===== config.mk =====
export PLATFORM = ihp-sg13g2
export DESIGN_NAME = regfile_wb_arbiter_flat
export DESIGN_NICKNAME = d
export VERILOG_FILES = /design/src/rtl/regfile_wb_arbiter_if.sv /design/src/rtl/regfile_wb_arbiter.sv /design/src/flat_wrapper.sv
export SDC_FILE = /design/constraint.sdc
export NUM_CORES = 1
export LEC_CHECK = 0
export BUFFER_PORTS_ARGS = -buffer_cell sg13g2_buf_4
export CELL_PAD_IN_SITES_DETAIL_PLACEMENT = 1
export CELL_PAD_IN_SITES_GLOBAL_PLACEMENT = 1
export CORE_UTILIZATION = 34
export CTS_BUF_LIST = sg13g2_buf_16
export DETAILED_ROUTE_END_ITERATION = 16
export PLACE_DENSITY_LB_ADDON = 0.1
export SETUP_SLACK_MARGIN = 0.02
export SLEW_MARGIN = 20
export SYNTH_ARGS = -nofsm -noshare
export SYNTH_HDL_FRONTEND = slang
export SYNTH_SLANG_ARGS = --single-unit

===== constraint.sdc =====
create_clock -name clk -period 2.3 [get_ports clk]
set_input_delay 0.115 -clock clk [delete_from_list [all_inputs] [get_ports clk]]
set_output_delay 0.115 -clock clk [all_outputs]
set_load 0.01 [all_outputs]

===== src/rtl/regfile_wb_arbiter_if.sv =====
// Writeback/scoreboard bus between the execute/memory stages, the issue and
// decode stages, and the register file write port.
// The slave modport is the arbiter; the master modport is its surroundings.
interface regfile_wb_arbiter_if #(
    parameter int DATA_W = 32,
    parameter int ADDR_W = 5
);
    // ALU writeback requester
    logic              alu_valid;
    logic              alu_ready;
    logic [ADDR_W-1:0] alu_rd;
    logic [DATA_W-1:0] alu_data;
    // load/memory writeback requester
    logic              mem_valid;
    logic              mem_ready;
    logic [ADDR_W-1:0] mem_rd;
    logic [DATA_W-1:0] mem_data;
    // issue-stage destination reservation
    logic              rsv_valid;
    logic              rsv_ready;
    logic [ADDR_W-1:0] rsv_rd;
    // pipeline flush of the scoreboard
    logic              flush;
    // decode-stage source lookups
    logic [ADDR_W-1:0] rs;
    logic [ADDR_W-1:0] rt;
    logic              rs_busy;
    logic              rt_busy;
    // register file write port
    logic [ADDR_W-1:0] rf_rd;
    logic [DATA_W-1:0] rf_writedata;
    logic              rf_regwrite;

    modport slave (
        input  alu_valid, alu_rd, alu_data,
        output alu_ready,
        input  mem_valid, mem_rd, mem_data,
        output mem_ready,
        input  rsv_valid, rsv_rd,
        output rsv_ready,
        input  flush, rs, rt,
        output rs_busy, rt_busy,
        output rf_rd, rf_writedata, rf_regwrite
    );

    modport master (
        output alu_valid, alu_rd, alu_data,
        input  alu_ready,
        output mem_valid, mem_rd, mem_data,
        input  mem_ready,
        output rsv_valid, rsv_rd,
        input  rsv_ready,
        output flush, rs, rt,
        input  rs_busy, rt_busy,
        input  rf_rd, rf_writedata, rf_regwrite
    );
endinterface


===== src/rtl/regfile_wb_arbiter.sv =====
// Arbitrates ALU and memory writebacks onto one register file write port and
// tracks pending writes in a per-register busy scoreboard for decode stalls.
// Latency 1 cycle from accepted request to rf_regwrite; ready is combinational.
// Ports: clk, rst_n (async active-low), bus (slave modport: alu_*/mem_*
// requests, rsv_* reservations, flush, rs/rt lookups, rf_* write outputs).
// Backpressure: loser of arbitration or blocked reservation sees ready=0 and
// must hold its request; a granted writeback sustains one write per cycle.
module regfile_wb_arbiter #(
    parameter int DATA_W = 32,
    parameter int ADDR_W = 5
) (
    input  logic                   clk,
    input  logic                   rst_n,
    regfile_wb_arbiter_if.slave    bus
);
    localparam int NREG = 2 ** ADDR_W;

    typedef enum logic {
        GRANT_ALU = 1'b0,
        GRANT_MEM = 1'b1
    } grant_e;

    grant_e            last_grant;
    logic [NREG-1:0]   busy;
    logic [NREG-1:0]   busy_nxt;

    logic              alu_gnt;
    logic              mem_gnt;
    logic              xfer;
    logic [ADDR_W-1:0] win_rd;
    logic [DATA_W-1:0] win_data;
    logic              rsv_xfer;

    // Arbitration. Both requesting the same nonzero register means the load
    // and the ALU op target one destination; the load goes first so the ALU
    // value, issued later in program order, is what lands last.
    always_comb begin
        alu_gnt = 1'b0;
        mem_gnt = 1'b0;
        if (bus.alu_valid && bus.mem_valid) begin
            if ((bus.alu_rd == bus.mem_rd) && (bus.alu_rd != '0)) begin
                mem_gnt = 1'b1;
            end else if (last_grant == GRANT_MEM) begin
                alu_gnt = 1'b1;
            end else begin
                mem_gnt = 1'b1;
            end
        end else if (bus.alu_valid) begin
            alu_gnt = 1'b1;
        end else if (bus.mem_valid) begin
            mem_gnt = 1'b1;
        end
    end

    assign bus.alu_ready = alu_gnt;
    assign bus.mem_ready = mem_gnt;
    assign xfer          = alu_gnt || mem_gnt;
    assign win_rd        = mem_gnt ? bus.mem_rd   : bus.alu_rd;
    assign win_data      = mem_gnt ? bus.mem_data : bus.alu_data;

    always_ff @(posedge clk or negedge rst_n) begin
        if (!rst_n) begin
            last_grant <= GRANT_MEM;
        end else if (xfer) begin
            last_grant <= mem_gnt ? GRANT_MEM : GRANT_ALU;
        end
    end

    // Registered write port. rd=0 writes are accepted but never assert
    // regwrite; address/data hold when nothing is written.
    always_ff @(posedge clk or negedge rst_n) begin
        if (!rst_n) begin
            bus.rf_regwrite  <= 1'b0;
            bus.rf_rd        <= '0;
            bus.rf_writedata <= '0;
        end else begin
            bus.rf_regwrite <= xfer && (win_rd != '0);
            if (xfer && (win_rd != '0)) begin
                bus.rf_rd        <= win_rd;
                bus.rf_writedata <= win_data;
            end
        end
    end

    // Reservations look only at the registered bitmap, so a register whose
    // write commits this cycle is still blocked until the next one.
    assign bus.rsv_ready = !busy[bus.rsv_rd] || (bus.rsv_rd == '0);
    assign rsv_xfer      = bus.rsv_valid && bus.rsv_ready;

    assign bus.rs_busy = busy[bus.rs];
    assign bus.rt_busy = busy[bus.rt];

    // Clear on commit (when the register file samples the write), then set on
    // reservation, so a fresh reservation of a register whose unreserved write
    // is committing is not lost. Flush overrides both.
    always_comb begin
        busy_nxt = busy;
        if (bus.rf_regwrite) begin
            busy_nxt[bus.rf_rd] = 1'b0;
        end
        if (rsv_xfer && (bus.rsv_rd != '0)) begin
            busy_nxt[bus.rsv_rd] = 1'b1;
        end
        if (bus.flush) begin
            busy_nxt = '0;
        end
        busy_nxt[0] = 1'b0;
    end

    always_ff @(posedge clk or negedge rst_n) begin
        if (!rst_n) begin
            busy <= '0;
        end else begin
            busy <= busy_nxt;
        end
    end
endmodule


===== src/flat_wrapper.sv =====
// flat-port wrapper written by rule: the top's interface ports become plain ports
module regfile_wb_arbiter_flat 
#(
    parameter int DATA_W = 32,
    parameter int ADDR_W = 5
)
  (clk, rst_n, bus_alu_valid, bus_alu_rd, bus_alu_data, bus_alu_ready, bus_mem_valid, bus_mem_rd, bus_mem_data, bus_mem_ready, bus_rsv_valid, bus_rsv_rd, bus_rsv_ready, bus_flush, bus_rs, bus_rt, bus_rs_busy, bus_rt_busy, bus_rf_rd, bus_rf_writedata, bus_rf_regwrite);
  regfile_wb_arbiter_if #(.DATA_W(DATA_W), .ADDR_W(ADDR_W)) bus_i ();
  input  logic clk;
  input  logic rst_n;
  input wire logic [$bits(bus_i.alu_valid)-1:0] bus_alu_valid;
  input wire logic [$bits(bus_i.alu_rd)-1:0] bus_alu_rd;
  input wire logic [$bits(bus_i.alu_data)-1:0] bus_alu_data;
  output wire logic [$bits(bus_i.alu_ready)-1:0] bus_alu_ready;
  input wire logic [$bits(bus_i.mem_valid)-1:0] bus_mem_valid;
  input wire logic [$bits(bus_i.mem_rd)-1:0] bus_mem_rd;
  input wire logic [$bits(bus_i.mem_data)-1:0] bus_mem_data;
  output wire logic [$bits(bus_i.mem_ready)-1:0] bus_mem_ready;
  input wire logic [$bits(bus_i.rsv_valid)-1:0] bus_rsv_valid;
  input wire logic [$bits(bus_i.rsv_rd)-1:0] bus_rsv_rd;
  output wire logic [$bits(bus_i.rsv_ready)-1:0] bus_rsv_ready;
  input wire logic [$bits(bus_i.flush)-1:0] bus_flush;
  input wire logic [$bits(bus_i.rs)-1:0] bus_rs;
  input wire logic [$bits(bus_i.rt)-1:0] bus_rt;
  output wire logic [$bits(bus_i.rs_busy)-1:0] bus_rs_busy;
  output wire logic [$bits(bus_i.rt_busy)-1:0] bus_rt_busy;
  output wire logic [$bits(bus_i.rf_rd)-1:0] bus_rf_rd;
  output wire logic [$bits(bus_i.rf_writedata)-1:0] bus_rf_writedata;
  output wire logic [$bits(bus_i.rf_regwrite)-1:0] bus_rf_regwrite;
  assign bus_i.alu_valid = bus_alu_valid;
  assign bus_i.alu_rd = bus_alu_rd;
  assign bus_i.alu_data = bus_alu_data;
  assign bus_alu_ready = bus_i.alu_ready;
  assign bus_i.mem_valid = bus_mem_valid;
  assign bus_i.mem_rd = bus_mem_rd;
  assign bus_i.mem_data = bus_mem_data;
  assign bus_mem_ready = bus_i.mem_ready;
  assign bus_i.rsv_valid = bus_rsv_valid;
  assign bus_i.rsv_rd = bus_rsv_rd;
  assign bus_rsv_ready = bus_i.rsv_ready;
  assign bus_i.flush = bus_flush;
  assign bus_i.rs = bus_rs;
  assign bus_i.rt = bus_rt;
  assign bus_rs_busy = bus_i.rs_busy;
  assign bus_rt_busy = bus_i.rt_busy;
  assign bus_rf_rd = bus_i.rf_rd;
  assign bus_rf_writedata = bus_i.rf_writedata;
  assign bus_rf_regwrite = bus_i.rf_regwrite;
  regfile_wb_arbiter #(.DATA_W(DATA_W), .ADDR_W(ADDR_W)) u_core (.clk(clk), .rst_n(rst_n), .bus(bus_i));
endmodule

==> results of run 1 <==
## through the flow
step                setup slack, ns  cell area (sq um)  std cells
floorplan                      1.04               7920        402
global placement              0.523               9900        543
detailed placement            0.518               9900        543
CTS                           0.683              10700        570
global route                  0.557              10700        570
finish                        0.692              10700        570
## Yosys cell counts, types with 2 or more instances
cell,instances,area [sq um]
mux4_1,25,953
nand2b_1,13,118
buf_1,16,116
or2_2,2,21.8
or4_1,3,43.5
buf_2,9,81.6
a21oi_1,10,90.7
nand3_1,2,18.1
nor2_1,6,43.5
nor3_1,4,36.3
buf_4,2,29.0
mux2_1,79,1430
nand2_1,19,138
nor2b_1,36,327
a22oi_1,3,32.5
buf_8,3,70.8
o21ai_1,52,472
xnor2_1,4,58.1
and2_1,6,54.4
nand3b_1,2,25.4
dfrbpq_1,70,3430
or2_1,2,18.1
nand4_1,2,21.8
inv_1,18,98.0
a21o_1,9,114
## critical path: cells and delay by family
family	cells	cell delay, ns
and+or+nand+nor	2	0.62
muxes	2	0.39
buffers and inverters	2	0.28
AOI/OAI and AO/OA	2	0.27
## report_power, final
group	internal, W	switching [W]
sequential	0.00180	0.0000664
clock	0.00108	0.000423
combinational	0.000417	0.000257
## cells by family (layout without fill, tap and decap cells)
kind of cell / after synthesis / after routing
compound gates: 75 / 75
xor+xnor: 4 / 4
buf+inv: 48 / 216
mux: 105 / 105
simple gates: 100 / 100
flops: 70 / 70
## layout make-up
class / instances / area [sq um] / area share
clock inverter: 10 / 54.4 / 0.00507
timing repair buffer: 171 / 2280 / 0.213
clock buffer: 17 / 771 / 0.0719
multi-input combinational: 284 / 4100 / 0.382
sequential: 70 / 3430 / 0.320
inverter: 18 / 98.0 / 0.00913
## worst paths after layout
kind,startpoint,to,slack (ns),depth (start not counted)
worst min register to register,u_core.last_grant,u_core.last_grant,0.31,2
max in group asynchronous,rst_n,u_core.bus.rf_writedata[30],1.65,3
worst max-delay path,bus_rsv_rd[1],u_core.busy[21],0.69,8
min in group asynchronous,rst_n,u_core.bus.rf_writedata[10],0.25,2
worst max register to register,u_core.last_grant,u_core.bus.rf_writedata[12],0.72,7
worst min-delay path,bus_flush,u_core.busy[26],0.16,4
## registers in the layout, indices dropped and copies added (netlist names)
name	count
u_core.bus.rf_writedata	32
u_core.last_grant	1
u_core.busy	31
u_core.bus.rf_regwrite	1
u_core.bus.rf_rd	5
## per-layer routing
layer | global-route usage | part of all wire | up-vias
Metal5 | 0 | 0.000050 | -
Metal3 | 0.136 | 0.48 | 36
Metal2 | 0.187 | 0.51 | 1713
Metal1 | - | - | 1856
Metal4 | 0.000252 | 0.0047 | 2
==> run metrics, run 1 <==
RD Place Congestion=0.583; GRT Residual Overflow=0; fin util=0.466; Metal4 wire len=95 um; YS warnings=1; Worst Hold Class=primary input to flop; Critical Path AT=1.68 ns; maximum fanout along the worst path=8; core area=23000 sq um; Die Span Y=188 um; DIE AREA=35200 sq um; Final TNS setup=0 ns; clock tree buffer depth=2; total power=0.00404 W; compound-cell area share of the yosys netlist=0.0914; routed wl Metal3=9750 um; DRT iter0 DRCs=140; Crit. End Element=flop; io pins=138; clk sink count=70; failing checks=max-fanout violations; unrepaired setup endpoints after global routing=no; DRC=0; final WL=20200 um; fin. max-slew vios=0; CP max-delay cell=nand2b_1; clock slew at reported path FFs=0.02 ns; die width=188 um; crit-path max cell delay=0.36 ns; ys flop type=dfrbpq_1; largest net degree at the start of global routing=17; post-synthesis sequential area ratio=0.433; WL Metal2=10300 um; Tcrit/Tclk final=0.699; Startpoint Class=primary input; 1st-pass router iterations=4; row cnt=40; postcts setup bufs=0; total track usage=0.0795; Yosys reg bits=70; vias in the first global route=4236; wire per inst=35.4 um; # resized after CTS=0; nets@finish=657; hold_buf cts=0; worst rel slew slack=0.781; post-synth cell types=30; Static Leakage=814 nW; status=finished, violations left; Max Cap Viol=0; most frequent cells in the layout=138 x buf_4, 79 x mux2_1, 70 x dfrbpq_1; share of cells above drive strength 1=0.289; post-synthesis xor/xnor area fraction=0.00733; via-per-instance ratio=6.33; worst-path cell chain=buf_4 -> buf_1 -> mux4_1 -> mux2_1 -> a22oi_1 -> nand4_1 -> nand2b_1 -> o21ai_1; Tmin final=1.61 ns; Syn Nets=497; CTS Buf Count=17; H-tree level count=4; post-synthesis mux area share=0.304; Worst VDD drop=4.71 mV; Synth Instances=402; top achievable clock speed=622 MHz; Post-Route Skew=0.00694 ns; Mapped Avg Cell Area=19.7 sq um; pins over their fanout limit=1; CTS tree=built; Port Buffers=137; Root Buffer=buf_16; DP HPWL=16800 um; Clock Latency Late Sink=0.22 ns; Tap Cells=0; Netlist Area Pre-Place=7920 sq um; critical path required time=2.38 ns; Fillers=1464; first-pass GRT wire length=31100 um; pwr dens=377 nW/um^2; Initial Util=0.344; Final Setup Violations=0; Simple-Gate Fraction of Synth Area=0.115; post-route ant nets=0; DR vias=3607; WS Path Type=primary input to flop; initial antenna violation count=0; hold slack=0.163 ns; Final Hold Viols=0; n_diodes=0; Worst Max-Slew Pin Slew=0.548 ns; largest family of logic cells by synthesized area=multiplexers; commonest non-fill, non-tap cell in the layout=buf_4; area delta synth->final=35.5%
(Power assumes the default switching activity.)
==> inputs of run 2 (changes only) <==
==> constraint.sdc (replaced) <==
create_clock -name clk -period 1.41 [get_ports clk]
set_input_delay 0.0705 -clock clk [delete_from_list [all_inputs] [get_ports clk]]
set_output_delay 0.0705 -clock clk [all_outputs]
set_load 0.01 [all_outputs]
==> run metrics, run 2 (synthesis results as in run 1) <==
DRT iter0 DRCs=168 (+20%); initial antenna violation count=0 (unchanged); Post-DP Area=10400 sq um (+4.7%); post-route ant nets=0 (unchanged); Tap Cells=0 (unchanged); Static Leakage=784 nW (-3.8%); fin. max-slew vios=0 (unchanged); pins over their fanout limit=1 (unchanged); DIE AREA=35200 sq um (unchanged); FF/Latch Area=3430 sq um (+0.11%); share of cells above drive strength 1=0.295 (+0.00598); clk sink count=70 (unchanged); Initial Util=0.344 (unchanged); DR vias=3804 (+5.5%); clock tree buffer depth=2 (unchanged); n_diodes=0 (unchanged); Fillers=1477 (+0.89%); total track usage=0.0809 (+0.00137); critical path required time=1.48 ns (-0.90 ns); RD Place Congestion=0.577 (-1.1%); die width=188 um (unchanged); GRT Residual Overflow=0 (unchanged); Setup crit start=u_core.busy[18]; hold_buf cts=0 (unchanged); DP HPWL=17600 um (+4.3%); status=finished, violations left; io pins=138 (unchanged); failing checks=max-fanout violations; Post-Route Skew=0.00545 ns (-0.00149 ns); CTS tree=built; worst r2r src=u_core.busy[18]; core area=23000 sq um (unchanged); WS Path Type=flop to flop; first-pass GRT wire length=31700 um (+1.9%); Final Hold Viols=0 (unchanged); final instance area=11200 sq um (+4.6%); Crit. End Element=flop; final WL=21000 um (+4.0%); multi-input logic area=4100 sq um (unchanged); Worst VDD drop=20.0 mV (+320%); Final Setup Violations=0 (unchanged); Worst Hold Class=primary input to async pin; row cnt=40 (unchanged); most frequent cells in the layout=141 x buf_4, 79 x mux2_1, 68 x dfrbpq_1; most flop-heavy register=u_core.bus.rf_writedata; clock slew at reported path FFs=0.02 ns (about the same); Final TNS setup=0 ns (unchanged); CTS Buf Count=17 (unchanged); maximum fanout along the worst path=8 (unchanged); Root Buffer=buf_16; nets@finish=703 (+7.0%); commonest non-fill, non-tap cell in the layout=buf_4; Tcrit/Tclk final=0.942; Max Cap Viol=0 (unchanged); Clock Latency Late Sink=0.21 ns (about the same); Critical Path AT=1.40 ns (-0.28 ns); Tmin final=1.33 ns; reg2reg setup slack=0.08 ns (-0.64 ns); worst rel slew slack=0.901 (+0.119); Reg2Reg Capture Point=u_core.busy[17]; Startpoint Class=flop; vias in the first global route=4224 (-0.28%); via-per-instance ratio=6.18 (-2.4%); unrepaired setup endpoints after global routing=yes; H-tree level count=4 (unchanged); largest net degree at the start of global routing=17 (unchanged); 1st-pass router iterations=4 (unchanged); Die Span Y=188 um (unchanged); fin util=0.488 (+0.0213); wire per inst=34.1 um (-3.7%); Setup crit end=u_core.busy[17]; biggest regs=u_core.bus.rf_writedata: 32 flops, u_core.busy: 31 flops, u_core.bus.rf_rd: 5 flops; Worst Max-Slew Pin Slew=0.249 ns (-0.299 ns); r2r worst-path depth=8 (+1); DRC=0 (unchanged); Port Buffers=137 (unchanged); top achievable clock speed=753 MHz; pwr dens=593 nW/um^2 (+57%); area delta synth->final=41.7%; max reg flops=32 (unchanged)
run 2: cell types whose count changed in the layout (fill, tap and decap cells not counted), sizes merged:
cell / change
buf: +46
run 2: where the power goes:
part	total, W	switching [W]	internal, W
combinational	0.00116	0.000433	0.000725
sequential	0.00305	0.000108	0.00294
clock	0.00245	0.000691	0.00176
total	0.00665	0.00123	0.00542
run 2: final cells by class:
class | instances | share of cell area
Inverter | 18 | 0.00873
Timing Repair Buffer | 217 | 0.247
Clock buffer | 17 | 0.0687
Multi-Input combinational cell | 284 | 0.365
Sequential cell | 70 | 0.306
Clock inverter | 10 | 0.00485
run 2: stage by stage:
| stage | cells | total power, W | hold WS [ns] | setup slack [ns] |
|---|---|---|---|---|
| floorplan | 402 | 0.00360 | 0.168 | 0.185 |
| global placement | 587 | 0.00423 | 0.275 | -0.00796 |
| detailed placement | 587 | 0.00424 | 0.277 | -0.0151 |
| CTS | 614 | 0.00671 | 0.0404 | 0.0217 |
| global route | 616 | 0.00688 | 0.0346 | -0.0134 |
| finish | 616 | 0.00665 | 0.0566 | 0.0812 |
run 2: worst min-delay path by stage:
stage | from | end | slack (ns)
floorplan | rst_n | u_core.bus.rf_rd[0] | 0.17
global placement | rst_n | u_core.bus.rf_writedata[16] | 0.28
CTS | rst_n | u_core.bus.rf_writedata[16] | 0.04
detailed placement | rst_n | u_core.bus.rf_writedata[16] | 0.28
finish | rst_n | u_core.bus.rf_writedata[16] | 0.06
global route | rst_n | u_core.bus.rf_writedata[16] | 0.03
run 2: worst max-delay path: stages, from the launching register on:
cell and delay, ns:
dfrbpq_2 0.18, mux4_1 0.19, mux2_1 0.15, a22oi_1 0.12, nand4_1 0.12, buf_4 0.11, nand2b_1 0.11, buf_8 0.11
o21ai_1 0.10
run 2: what timing repair did:
item                       CTS  global route
gates resized for setup      0             3
setup buffers                0             2
setup endpoints to repair    0            29
run 2: per-layer routing:
| layer | vias to the layer above | wire (um) | track usage |
|---|---|---|---|
| Metal1 | 1943 | - | - |
| Metal2 | 1803 | 10600 | 0.195 |
| Metal3 | 56 | 10000 | 0.135 |
| Metal4 | 2 | 366 | 0 |
| Metal5 | - | 10 | 0 |
==> inputs of run 3 (changes only) <==
--- a/config.mk
+++ b/config.mk
@@ -8,6 +8,7 @@
 export BUFFER_PORTS_ARGS = -buffer_cell sg13g2_buf_4
 export CELL_PAD_IN_SITES_DETAIL_PLACEMENT = 1
 export CELL_PAD_IN_SITES_GLOBAL_PLACEMENT = 1
+export CORE_MARGIN = 30
 export CORE_UTILIZATION = 34
 export CTS_BUF_LIST = sg13g2_buf_16
 export DETAILED_ROUTE_END_ITERATION = 16
==> run metrics, run 3 (synthesis results as in run 1) <==
area delta synth->final=41.0%; Root Buffer=buf_16; wire per inst=36.5 um (+6.9%); RD Place Congestion=0.584 (+1.3%); maximum fanout along the worst path=8 (unchanged); clock slew at reported path FFs=0.02 ns (about the same); unrepaired setup endpoints after global routing=yes; WP buf/inv=1 (-1); max reg flops=32 (unchanged); critical path required time=1.48 ns (about the same); Tmin final=1.32 ns (-0.00929 ns); Worst Hold Class=primary input to async pin; Clock Latency Late Sink=0.21 ns (about the same); top achievable clock speed=758 MHz (+0.70%); Max Cap Viol=0 (unchanged); DIE AREA=45200 sq um (+28%); clock tree buffer depth=2 (unchanged); worst rel slew slack=0.911 (+0.0107); share of cells above drive strength 1=0.289 (-0.00671); H-tree level count=4 (unchanged); DP HPWL=19200 um (+9.0%); Port Buffers=137 (unchanged); CP max-delay cell=or2_2; DR vias=3781 (-0.60%); GRT Residual Overflow=0 (unchanged); routed wl Metal3=10900 um (+9.1%); 1st-pass router iterations=4 (unchanged); Initial Util=0.344 (unchanged); WP depth=7 (-1); clk sink count=70 (unchanged); DRT iter0 DRCs=175 (+4.2%); core area=23000 sq um (unchanged); worst setup margin=0.0905 ns (+0.00929 ns); CTS Buf Count=17 (unchanged); die width=213 um (+13%); largest net degree at the start of global routing=17 (unchanged); Final Setup Violations=0 (unchanged); failing checks=max-fanout violations; Metal4 wire len=719 um (+96%); Tap Cells=0 (unchanged); commonest non-fill, non-tap cell in the layout=buf_4; Crit. End Element=flop; Worst Max-Slew Pin Slew=0.222 ns (-0.0268 ns); reg2reg setup slack=0.09 ns (about the same); Worst VDD drop=7.96 mV (-60%); Die Span Y=213 um (+13%); biggest regs=u_core.bus.rf_writedata: 32 flops, u_core.busy: 31 flops, u_core.bus.rf_rd: 5 flops; worst r2r src=u_core.busy[22]; first-pass GRT wire length=33100 um (+4.2%); Reg2Reg Capture Point=u_core.busy[30]; pwr dens=597 nW/um^2 (+0.59%); vias in the first global route=4315 (+2.2%); crit-path max cell delay=0.21 ns (+0.02 ns); final WL=22400 um (+6.4%); postcts setup bufs=0 (unchanged); pins over their fanout limit=1 (unchanged); DRC=0 (unchanged); initial antenna violation count=0 (unchanged); CTS tree=built; Static Leakage=785 nW (+0.21%); most flop-heavy register=u_core.bus.rf_writedata; total track usage=0.0674 (-0.0134); WL Metal2=10700 um (+0.83%); post-route ant nets=0 (unchanged); crit-path leading delay family=multiplexers; max layer used=Metal4; io pins=138 (unchanged); fin. max-slew vios=0 (unchanged); row cnt=40 (unchanged); most frequent cells in the layout=139 x buf_4, 79 x mux2_1, 68 x dfrbpq_1; worst-path cell chain=mux4_1 -> mux2_1 -> a22oi_1 -> nand4_1 -> buf_2 -> or2_2 -> o21ai_1; status=finished, violations left; r2r worst-path depth=7 (-1); Startpoint Class=flop; Post-Route Skew=0.00654 ns (+0.00110 ns); via-per-instance ratio=6.17 (-0.12%); Final Hold Viols=0 (unchanged); WS Path Type=flop to flop; fin util=0.485 (-0.00244); Critical Path AT=1.39 ns (about the same); Fillers=1465 (-0.81%); Tcrit/Tclk final=0.936 (-0.00659); Post-Place Worst Slack=-0.191 ns (-0.176 ns); n_diodes=0 (unchanged); nets@finish=700 (-0.43%)
## run 3: how the worst max path moves through the flow
| stage | end | start | slack, ns |
|---|---|---|---|
| after floorplan | u_core.busy[26] | u_core.busy[27] | 0.18 |
| after detailed placement | u_core.bus.rf_writedata[15] | bus_alu_rd[0] | -0.19 |
| after global routing | u_core.busy[22] | u_core.busy[23] | 0.01 |
| final | u_core.busy[30] | u_core.busy[22] | 0.09 |
| after CTS | u_core.bus.rf_writedata[12] | bus_alu_rd[0] | 0.05 |
| after global placement | u_core.bus.rf_writedata[3] | bus_alu_rd[2] | 0.01 |
## run 3: power breakdown
group	switching, W	internal, W
Clock	0.000703	0.00176
Sequential	0.000107	0.00294
Combinational	0.000442	0.000711
## run 3: stage by stage
stage          hold WS [ns]  cells  total power [W]  TNS (ns)  cell area [sq um]
2_1_floorplan         0.168    402          0.00360         0               7920
3_3_place_gp          0.296    585          0.00422         0              10300
3_5_place_dp          0.295    586          0.00424     -1.58              10300
4_1_cts              0.0646    613          0.00672         0              11200
5_1_grt              0.0597    613          0.00690         0              11200
6_report             0.0777    613          0.00666         0              11200
## run 3: what timing repair did
item | CTS | global route
endpoints found under the hold margin | 0 | 0
hold buffers | 0 | 0
resized for setup | 0 | 3
setup endpoints to repair | 0 | 21
## run 3: per-layer routing
layer	vias up	GRT usage
Metal1	1936	-
Metal2	1780	0.157
Metal3	65	0.116
Metal4	0	0
Metal5	-	0
## run 3: cell type report
type / count / area (sq um) / share of cell area
Multi-Input combinational cell: 284 / 4100 / 0.367
Clock buffer: 17 / 771 / 0.0691
Sequential cell: 70 / 3430 / 0.307
Clock inverter: 10 / 54.4 / 0.00488
Inverter: 18 / 98.0 / 0.00878
Timing Repair Buffer: 214 / 2710 / 0.243
